$ cat src/rtl/cache_line_refill.sv
// Cache miss refill engine: optional dirty-victim writeback, invalidate, fill, install.
// Control outputs decode from the state register, so a reset drops them immediately.
module cache_line_refill #(
    parameter int SET_W  = 3,
    parameter int WAY_W  = 2,
    parameter int TAG_W  = 5,
    parameter int OFF_W  = 2,
    parameter int DATA_W = 32
) (
    input  logic                         clk,
    input  logic                         rst,
    input  logic                         miss_valid,
    output logic                         miss_ready,
    input  logic [SET_W-1:0]             miss_set,
    input  logic [TAG_W-1:0]             miss_tag,
    input  logic [WAY_W-1:0]             miss_way,
    input  logic [TAG_W-1:0]             victim_tag,
    input  logic                         victim_valid,
    input  logic                         victim_dirty,
    output logic                         tag_wr_en,
    output logic [SET_W-1:0]             tag_wr_set,
    output logic [WAY_W-1:0]             tag_wr_way,
    output logic [TAG_W-1:0]             tag_wr_tag,
    output logic                         tag_wr_valid,
    output logic                         tag_wr_dirty,
    output logic                         dat_rd_en,
    input  logic [DATA_W-1:0]            dat_rd_data,
    output logic                         dat_wr_en,
    output logic [SET_W-1:0]             dat_set,
    output logic [WAY_W-1:0]             dat_way,
    output logic [OFF_W-1:0]             dat_word,
    output logic [DATA_W-1:0]            dat_wr_data,
    output logic                         mem_req,
    output logic                         mem_we,
    output logic [TAG_W+SET_W+OFF_W-1:0] mem_addr,
    output logic [DATA_W-1:0]            mem_wdata,
    input  logic                         mem_ack,
    input  logic [DATA_W-1:0]            mem_rdata,
    output logic                         done,
    output logic [WAY_W-1:0]             done_way
);

    localparam logic [OFF_W-1:0] LAST_WORD = '1;

    typedef enum logic [2:0] {
        S_IDLE, S_WB_RD, S_WB_REQ, S_INVAL, S_FILL_REQ, S_FILL_WR, S_INSTALL, S_DONE
    } state_t;

    state_t              state, state_next;
    logic [SET_W-1:0]    set_q;
    logic [TAG_W-1:0]    tag_q;
    logic [TAG_W-1:0]    vtag_q;
    logic [WAY_W-1:0]    way_q;
    logic [OFF_W-1:0]    cnt;
    logic [DATA_W-1:0]   wdata_q;
    logic [DATA_W-1:0]   rdata_q;
    logic                rd_pend;
    logic                last;

    assign last = (cnt == LAST_WORD);

    always_ff @(posedge clk or posedge rst) begin
        if (rst) state <= S_IDLE;
        else     state <= state_next;
    end

    always_ff @(posedge clk or posedge rst) begin
        if (rst) begin
            set_q   <= '0;
            tag_q   <= '0;
            vtag_q  <= '0;
            way_q   <= '0;
            cnt     <= '0;
            wdata_q <= '0;
            rdata_q <= '0;
            rd_pend <= 1'b0;
        end else begin
            rd_pend <= (state == S_WB_RD);
            case (state)
                S_IDLE: if (miss_valid) begin
                    set_q  <= miss_set;
                    tag_q  <= miss_tag;
                    vtag_q <= victim_tag;
                    way_q  <= miss_way;
                    cnt    <= '0;
                end
                S_WB_REQ: begin
                    if (rd_pend) wdata_q <= dat_rd_data;
                    if (mem_ack) cnt <= last ? '0 : cnt + 1'b1;
                end
                S_FILL_REQ: if (mem_ack) rdata_q <= mem_rdata;
                S_FILL_WR:  cnt <= last ? '0 : cnt + 1'b1;
                default: ;
            endcase
        end
    end

    always_comb begin
        state_next   = state;
        miss_ready   = 1'b0;
        tag_wr_en    = 1'b0;
        tag_wr_set   = '0;
        tag_wr_way   = '0;
        tag_wr_tag   = '0;
        tag_wr_valid = 1'b0;
        tag_wr_dirty = 1'b0;
        dat_rd_en    = 1'b0;
        dat_wr_en    = 1'b0;
        dat_set      = '0;
        dat_way      = '0;
        dat_word     = '0;
        dat_wr_data  = '0;
        mem_req      = 1'b0;
        mem_we       = 1'b0;
        mem_addr     = '0;
        mem_wdata    = '0;
        done         = 1'b0;
        done_way     = '0;
        case (state)
            S_IDLE: begin
                miss_ready = 1'b1;
                if (miss_valid)
                    state_next = (victim_valid && victim_dirty) ? S_WB_RD : S_INVAL;
            end
            S_WB_RD: begin
                dat_rd_en  = 1'b1;
                dat_set    = set_q;
                dat_way    = way_q;
                dat_word   = cnt;
                state_next = S_WB_REQ;
            end
            S_WB_REQ: begin
                mem_req   = 1'b1;
                mem_we    = 1'b1;
                mem_addr  = {vtag_q, set_q, cnt};
                // Read data arrives in the first cycle here; later cycles use the captured copy.
                mem_wdata = rd_pend ? dat_rd_data : wdata_q;
                if (mem_ack) state_next = last ? S_INVAL : S_WB_RD;
            end
            S_INVAL: begin
                tag_wr_en  = 1'b1;
                tag_wr_set = set_q;
                tag_wr_way = way_q;
                tag_wr_tag = tag_q;
                state_next = S_FILL_REQ;
            end
            S_FILL_REQ: begin
                mem_req  = 1'b1;
                mem_addr = {tag_q, set_q, cnt};
                if (mem_ack) state_next = S_FILL_WR;
            end
            S_FILL_WR: begin
                dat_wr_en   = 1'b1;
                dat_set     = set_q;
                dat_way     = way_q;
                dat_word    = cnt;
                dat_wr_data = rdata_q;
                state_next  = last ? S_INSTALL : S_FILL_REQ;
            end
            S_INSTALL: begin
                tag_wr_en    = 1'b1;
                tag_wr_set   = set_q;
                tag_wr_way   = way_q;
                tag_wr_tag   = tag_q;
                tag_wr_valid = 1'b1;
                state_next   = S_DONE;
            end
            S_DONE: begin
                done       = 1'b1;
                done_way   = way_q;
                state_next = S_IDLE;
            end
            default: state_next = S_IDLE;
        endcase
    end

endmodule
$ cat config.mk
export PLATFORM = ihp-sg13g2
export DESIGN_NAME = cache_line_refill
export DESIGN_NICKNAME = d
export VERILOG_FILES = /design/src/rtl/cache_line_refill.sv
export SDC_FILE = /design/constraint.sdc
export NUM_CORES = 1
export LEC_CHECK = 0
export BUFFER_PORTS_ARGS = -buffer_cell sg13g2_buf_2
export CAP_MARGIN = 15
export CORE_MARGIN = 20
export CORE_UTILIZATION = 25
export DETAILED_ROUTE_END_ITERATION = 10
export PLACE_DENSITY = 0.46
export SLEW_MARGIN = 20
export SYNTH_ARGS = -nofsm -noshare
export SYNTH_HDL_FRONTEND = slang
export SYNTH_SLANG_ARGS = --single-unit
$ cat constraint.sdc
create_clock -name clk -period 3.2 [get_ports clk]
set_input_delay 0.16 -clock clk [delete_from_list [all_inputs] [get_ports clk]]
set_output_delay 0.16 -clock clk [all_outputs]
set_load 0.05 [all_outputs]
======== Yosys cells after proc, flatten, opt, wreduce, memory -nomap -nowiden ========
Cells that the tools add are included.
word-level totals
  bits in writable memories ............... 0
  memories ................................ 0
  latch bits .............................. 0
  register bits after elaboration ......... 85
  output and inout bits ................... 102
  memory bits (read-only) ................. 0
  logic and storage cells ................. 61
cells by class
  multiply operators ...................... 0
  $add $sub $neg .......................... 1
  shift-type cells ........................ 0
  reductions and logical operators ........ 10
  muxes and demuxes ....................... 30
  bitwise gates (word level) .............. 0
  divide/modulo/power cells ............... 0
  order comparisons ....................... 0
  equal/unequal tests ..................... 11
operators with widths
  cell                   count
  $mux W32               3
  $pmux W3 S8            1
  $mux W2                10
  $pmux W10 S2           1
  $mux W3                5
  $eq A3 B3 Y1 const B   4
  $mux W1                8
  $eq A3 B2 Y1 const B   2
  $ne A2 B2 Y1 const B   3
  $pmux W2 S3            1
  $reduce_and A3 Y1      2
  $reduce_or A2 Y1       3
  $mux W5                1
  $reduce_and A2 Y1      2
  $eq A3 B1 Y1 const B   1
  $logic_not A3 Y1       1
  $reduce_bool A3 Y1     1
  $add A2 B1 Y2 const B  1
  $eq A2 B2 Y1 const B   1
  $logic_and A1 B1 Y1    1

======== Logic depth before layout (Yosys ltp) ========
Gate-level depths: netlist of the first run.
  depth after elaboration ................. 4
  depth in mapped cells ................... 9

======== Least setup slack after synthesis of the first run ========
Ideal clock, no wire load.
  path type ............................... register to output
  start point ............................. register state[1]
  end point ............................... output port mem_addr[0]
  slack ................................... 1.843 ns
  stages on the path, launching flop included .. 6
  data arrival time ....................... 1.197 ns
  cells stage by stage .................... dfrbpq_1 -> buf_8 -> buf_2 -> nand2b_1 -> a21oi_1 -> and2_1
between the ends
  longest elaborated chain between the ends .. 2
ends and longest elaborated chain
  item                                          line  RTL
  start, declared                               49    state_t state, state_next;
  start signal, assigned                        64    else state <= state_next;
  $eq A3 B3 Y1 or $eq A3 B2 Y1 (tied branches)  119   case (state)
  $pmux W10 S2 *                                119
  end, declared                                 35    output logic [TAG_W+SET_W+OFF_W-1:0] mem_addr,
Mark *: on every way between the ends. The rest lies on a longest branch, timed or not.

======== Final worst setup path of the first run ========
  start point ............................. register state[2]
  end point ............................... output port mem_wdata[8]
between the ends
  longest elaborated chain between the ends .. 2
ends and longest elaborated chain
  item           line  RTL
  $eq A3 B2 Y1   119
  $mux W32       119
  end, declared  36    output logic [DATA_W-1:0] mem_wdata,
Every way passes these cells.

==> results_dict.tcl, run 1 <==
set metrics [dict create \
    status "finished with violations" \
    violations "fanout limit" \
    worstHoldPathType "in2reg" \
    fin_nets 712 \
    rsz0062_at_grt "no" \
    cts_hold_buf 0 \
    place_area_mm2 0.00954 \
    ios 187 \
    fin_area_mm2 0.0104 \
    power_density_mw_per_mm2 522 \
    clk_latency_ns 0.30 \
    worst_slack_ns 1.36 \
    hold_path_end "rdata_q[28]" \
    leakage_nw 1360 \
    dp_slack_ns 1.47 \
    grt_busiest_layer "Metal2" \
    syn2layout_area_growth_pct 29.5 \
    worst_slew_margin_rel_pct 87.7 \
    fp.coreArea_mm2 0.0310 \
    setup_violations 0 \
    min_path_cells 2 \
    postCtsResizedCells 0 \
    synth_area_leader_cell "dfrbpq_1" \
    syn_inst 408 \
    firstDrtPassIters 4 \
    wl_metal4_um 72 \
    finClkSkew_ns 0.00226 \
    grt_pass1_vias 3948 \
    avgSynthCellArea_um2 19.6 \
    max_cap_viol_count 0 \
    drv_fanout 1 \
    antenna_found_initial 0 \
    numCtsBuffers 17 \
    hpwl_um 15700 \
    wl_per_cell_um 29.9 \
    r2r_setup_slack_ns 1.54 \
    finalCritPeriodShare_pct 57.4 \
    cp_data_required_time_ns 3.04 \
    numPortBuffers 185 \
    grtUsagemetal2_pct 12.1 \
    endpoint_kind "output pin" \
    cts-root-buf "buf_8" \
    arrival_ns 1.68 \
    cts-htree-levels 4 \
    num_rows 46 \
    cts_tree "done" \
    grt_overflow_total 0 \
    metal4_usage_pct 0 \
    yosys-top-cells-area "dfrbpq_1, mux2_1, and2_1" \
    place.gp.congestion 0.561 \
    drt-initial-drc-count 122 \
    drive_gt1_share_pct 33.2 \
    grt_max_degree 17 \
    cts_setup_buffers 0 \
    timing.rr.end "rdata_q[10]" \
    synth_top_area_share_pct 52.1 \
    r2r_cells 6 \
    yosysUniqueCellTypes 30 \
    reg2reg_from "state[2]" \
    drt_wl_total_um 19000 \
    yosysWarnings 1 \
    tns_ns 0 \
    wl_metal3_um 9220 \
    final_cell_mix "buf_2, dfrbpq_1, mux2_1" \
    ir_drop_uv 3930 \
    clockBufferDepth 2 \
    synth_seq_cells 85 \
    route.detailed.drc 0 \
    grt.total_usage_pct 5.31 \
    final_common_cell "buf_2" \
    tap-cell-count 0 \
    crit_start "state[2]" \
    max_freq_ghz 0.545 \
    hp-start "mem_rdata[28]" \
    die_area_mm2 0.0479 \
    p_total_w 0.00540 \
    crit_fanout 8 \
    synthFlopType "dfrbpq_1" \
    setup.worst_path.start_class "register" \
    fill_cells 2061 \
    grtUsagemetal3_pct 9.41 \
    avgViaCountPerCell 5.36 \
    grt_pass1_wl_um 28200 \
    dieHeight_um 219 \
    yosysSeqAreaShare_pct 52.1 \
    tightest_slew_ns 0.308 \
    fp.dieW_um 219 \
    diodes 0 \
    path_class "reg2out" \
    slew_viol_final 0 \
    vias 3410 \
    cts.sinks 85 \
    start_util_pct 25.8 \
    syn_area_mm2 0.00800 \
    ant_nets 0 \
    finalHoldViolations 0 \
    min_period_ns 1.84 \
    clk_pin_slew_ns 0.03 \
    syn_nets 493 \
    wl_metal2_um 9740 \
]
layer usage:
metal,vias up,part of all wire [%]
Metal5,-,0
Metal2,1525,51
Metal4,0,0.38
Metal1,1876,-
Metal3,9,48
state kept, by name (all words and copies together) (netlist names):
name	flops
cnt	2
rdata_q	32
state	3
wdata_q	32
vtag_q	5
set_q	3
tag_q	5
way_q	2
rd_pend	1
cell type report:
cell class | count | area, um2 | share of cell area (%)
clock buffer | 17 | 749 | 7.24
clock inverter | 11 | 59.9 | 0.578
multi-input combinational | 286 | 3310 | 32.0
tie | 1 | 7.26 | 0.0701
timing repair buffer | 233 | 2030 | 19.6
inverter | 3 | 29.0 | 0.280
sequential | 85 | 4160 | 40.2
Yosys cell counts, drive strengths merged, types with 3 or more instances:
| cell type | count |
|---|---|
| a21oi | 36 |
| a22oi | 8 |
| and2 | 64 |
| buf | 33 |
| dfrbpq | 85 |
| inv | 3 |
| mux2 | 80 |
| nand2 | 3 |
| nand2b | 6 |
| nor2 | 40 |
| nor2b | 37 |
| nor3 | 5 |
stage by stage:
stage               util (%)  hold slack [ns]  instances
finish                  33.3           0.0527        636
global route            33.3           0.0201        636
CTS                     33.3           0.0252        636
detailed placement      30.7            0.308        608
global placement        30.7            0.306        608
floorplan                  -            0.263        408
cell families (layout without fill, tap and decap cells):
logic type,Yosys count,after routing,share of synthesized area [%]
compound gates,46,46,5.46
xor+xnor,2,2,0.363
mux,80,80,18.2
buf+inv,36,264,6.40
flops,85,85,52.1
simple gates,158,158,17.5
other cells,1,1,0.0908
critical path, cell delays in order, from the launching register on:
cell and delay [ns]:
dfrbpq_1 0.24, buf_1 0.18, nand2b_2 0.19, buf_1 0.17
buf_1 0.17, buf_1 0.19, nor2_1 0.08, buf_2 0.15
worst max-delay path by stage:
stage | to | slack, ns | cells after the start
2_1_floorplan | cnt[0] | 1.36 | 1
3_3_place_gp | rdata_q[14] | 1.55 | 6
3_5_place_dp | rdata_q[15] | 1.47 | 6
4_1_cts | dat_wr_data[12] | 1.30 | 6
5_1_grt | mem_wdata[3] | 1.15 | 9
6_report | mem_wdata[8] | 1.36 | 7
where the power goes:
part | switching (W) | internal (W)
Sequential | 0.000195 | 0.00217
Clock | 0.000345 | 0.000758
Combinational | 0.00112 | 0.000807
Power figures use the tool's default switching activity.
==> run 2: changes to the inputs <==
--- a/config.mk
+++ b/config.mk
@@ -5,12 +5,13 @@
 export SDC_FILE = /design/constraint.sdc
 export NUM_CORES = 1
 export LEC_CHECK = 0
+export ABC_AREA = 1
 export BUFFER_PORTS_ARGS = -buffer_cell sg13g2_buf_2
 export CAP_MARGIN = 15
 export CORE_MARGIN = 20
 export CORE_UTILIZATION = 25
 export DETAILED_ROUTE_END_ITERATION = 10
-export PLACE_DENSITY = 0.46
+export PLACE_DENSITY = 0.47
 export SLEW_MARGIN = 20
 export SYNTH_ARGS = -nofsm -noshare
 export SYNTH_HDL_FRONTEND = slang
==> constraint.sdc (replaced) <==
create_clock -name clk -period 1.5 [get_ports clk]
set_input_delay 0.075 -clock clk [delete_from_list [all_inputs] [get_ports clk]]
set_output_delay 0.075 -clock clk [all_outputs]
set_load 0.05 [all_outputs]
==> results_dict.tcl, run 2 <==
set metrics [dict create \
    setup_violations 0 \
    clk_pin_slew_ns 0.03 \
    synthFlopType "dfrbpq_1" \
    grtUsagemetal3_pct 9.68 \
    max_freq_ghz 0.729 \
    drt_wl_total_um 20100 \
    status "finished with violations" \
    yosysWarnings 1 \
    grt_pass1_vias 4526 \
    cts.sinks 85 \
    finalHoldViolations 0 \
    ir_drop_uv 9540 \
    tap-cell-count 0 \
    grt_max_degree 17 \
    fin_nets 882 \
    clk_latency_ns 0.30 \
    cp_slowest_cell "dfrbpq_1" \
    setup.worst_path.start_class "register" \
    cp_data_required_time_ns 1.42 \
    yosysMostFrequentCell "nor2_1" \
    grt_overflow_total 0 \
    syn_inst 499 \
    grtUsagemetal2_pct 13.3 \
    tns_ns 0 \
    fp.dieW_um 218 \
    grt_pass1_wl_um 30700 \
    max_cap_viol_count 0 \
    path_delay_family "buffers and inverters" \
    vias 4117 \
    place.gp.congestion 0.581 \
    drv_fanout 1 \
    path_class "reg2out" \
    avgViaCountPerCell 5.11 \
    numCtsBuffers 17 \
    syn2layout_area_growth_pct 45.8 \
    slew_viol_final 0 \
    wl_per_cell_um 24.9 \
    antenna_found_initial 0 \
    crit_chain "nand3_1, buf_8, buf_8, buf_4, a21oi_1, buf_2" \
    final_common_cell "buf_2" \
    cts-htree-levels 4 \
    wl_metal3_um 9450 \
    clockBufferDepth 2 \
    min_period_ns 1.37 \
    drive_gt1_share_pct 31.3 \
    reg_top3 "rdata_q x32, wdata_q x32" \
    violations "fanout limit" \
    ant_nets 0 \
    synth_top_area_share_pct 52.6 \
    yosys-top-cells-area "dfrbpq_1, nor2_1, nand2_1" \
    power_density_mw_per_mm2 986 \
    path_common_cell "buf_8" \
    ios 187 \
    fin_cells 806 \
    finClkSkew_ns 0.00871 \
    drt-initial-drc-count 166 \
    path_buf_inv 4 \
    cts_tree "done" \
    worstHoldPathType "in2reg" \
    hpwl_um 16400 \
    tightest_slew_ns 0.236 \
    wl_metal4_um 84 \
    dieHeight_um 218 \
    finalCritPeriodShare_pct 91.4 \
    endpoint_kind "output pin" \
    grt_busiest_layer "Metal2" \
    syn_area_mm2 0.00791 \
    route.detailed.drc 0 \
    max_stage_delay_ns 0.25 \
    numPortBuffers 185 \
    syn_nets 584 \
    final_cell_mix "buf_2, nor2_1, nand2_1" \
    metal4_usage_pct 0 \
    cts-root-buf "buf_8" \
    fp.coreArea_mm2 0.0309 \
    yosysSeqAreaShare_pct 52.6 \
    avgSynthCellArea_um2 15.9 \
    ys_top_cells_by_count "nor2_1, nand2_1, dfrbpq_1" \
    start_util_pct 25.6 \
    die_area_mm2 0.0475 \
    dp.cells 720 \
    p_total_w 0.0114 \
    firstDrtPassIters 6 \
    leakage_nw 1290 \
    arrival_ns 1.30 \
    crit_fanout 8 \
    worst_slew_margin_rel_pct 90.6 \
    num_rows 46 \
    synth_area_leader_cell "dfrbpq_1" \
    yosysUniqueCellTypes 26 \
    diodes 0 \
    synth_seq_cells 85 \
    wl_metal2_um 10600 \
    grt.total_usage_pct 5.66 \
]
-- run 2: report_power, final --
group          internal, W  switching [W]
registers          0.00434       0.000259
clock network      0.00162       0.000735
logic              0.00149        0.00294
total              0.00745        0.00393
-- run 2: area by class of cell --
type / instances / area, um2
Clock inverter: 11 / 59.9
Timing Repair Buffer: 310 / 3300
Tie cell: 1 / 7.26
Clock buffer: 17 / 749
Multi-Input combinational cell: 326 / 2930
Fill cell: 1990 / 19300
Sequential cell: 85 / 4170
Inverter: 56 / 323
-- run 2: routing by layer --
metal	up-vias	share of wire (%)
Metal1	2247	-
Metal2	1843	53
Metal3	27	47
Metal4	0	0.42
Metal5	-	0
-- run 2: final timing paths --
kind	depth (start not counted)	end	slack, ns	from
hold / removal	4	state[1]	0.03	mem_ack
setup / recovery	6	mem_wdata[3]	0.13	state[1]
setup reg to reg	5	vtag_q[1]	0.39	state[0]
min in group asynchronous	3	rdata_q[28]	0.18	rst
hold reg to reg	2	rdata_q[3]	0.29	rdata_q[3]
max in group asynchronous	4	state[0]	1.01	rst
-- run 2: repair_timing --
action                     CTS  global route
setup endpoints to repair   33            30
setup buffers                3             9
pin swaps                    2             1
hold buffers                47             0
hold endpoints to repair    47             0
resized for setup            5            39
-- run 2: metrics by stage --
| stage | setup slack [ns] | hold WS, ns | utilization, % | cell area [um2] |
|---|---|---|---|---|
| after floorplan | 0.259 | 0.189 | - | 7920 |
| after global placement | 0.322 | 0.252 | 31.1 | 9610 |
| after detailed placement | 0.168 | 0.256 | 31.1 | 9620 |
| after CTS | 0.00293 | 0.0117 | 36.4 | 11200 |
| after global routing | -0.0119 | 0.0296 | 37.4 | 11500 |
| final | 0.129 | 0.0281 | 37.4 | 11500 |
-- run 2: kinds of logic after synthesis --
logic type      count (synthesis)  share of synthesized area, %
other cells                     1                        0.0917
mux                             5                          1.15
compound gates                113                          15.7
xor+xnor                        1                         0.183
flops                          85                          52.6
simple gates                  207                          19.6
buf+inv                        87                          10.7
-- run 2: worst register-to-register path, stage delays in order, from the launching register on --
cell      delay, ns
dfrbpq_2       0.23
nor2_2         0.12
nand3_1        0.11
buf_1          0.19
buf_1          0.19
mux2_1         0.16
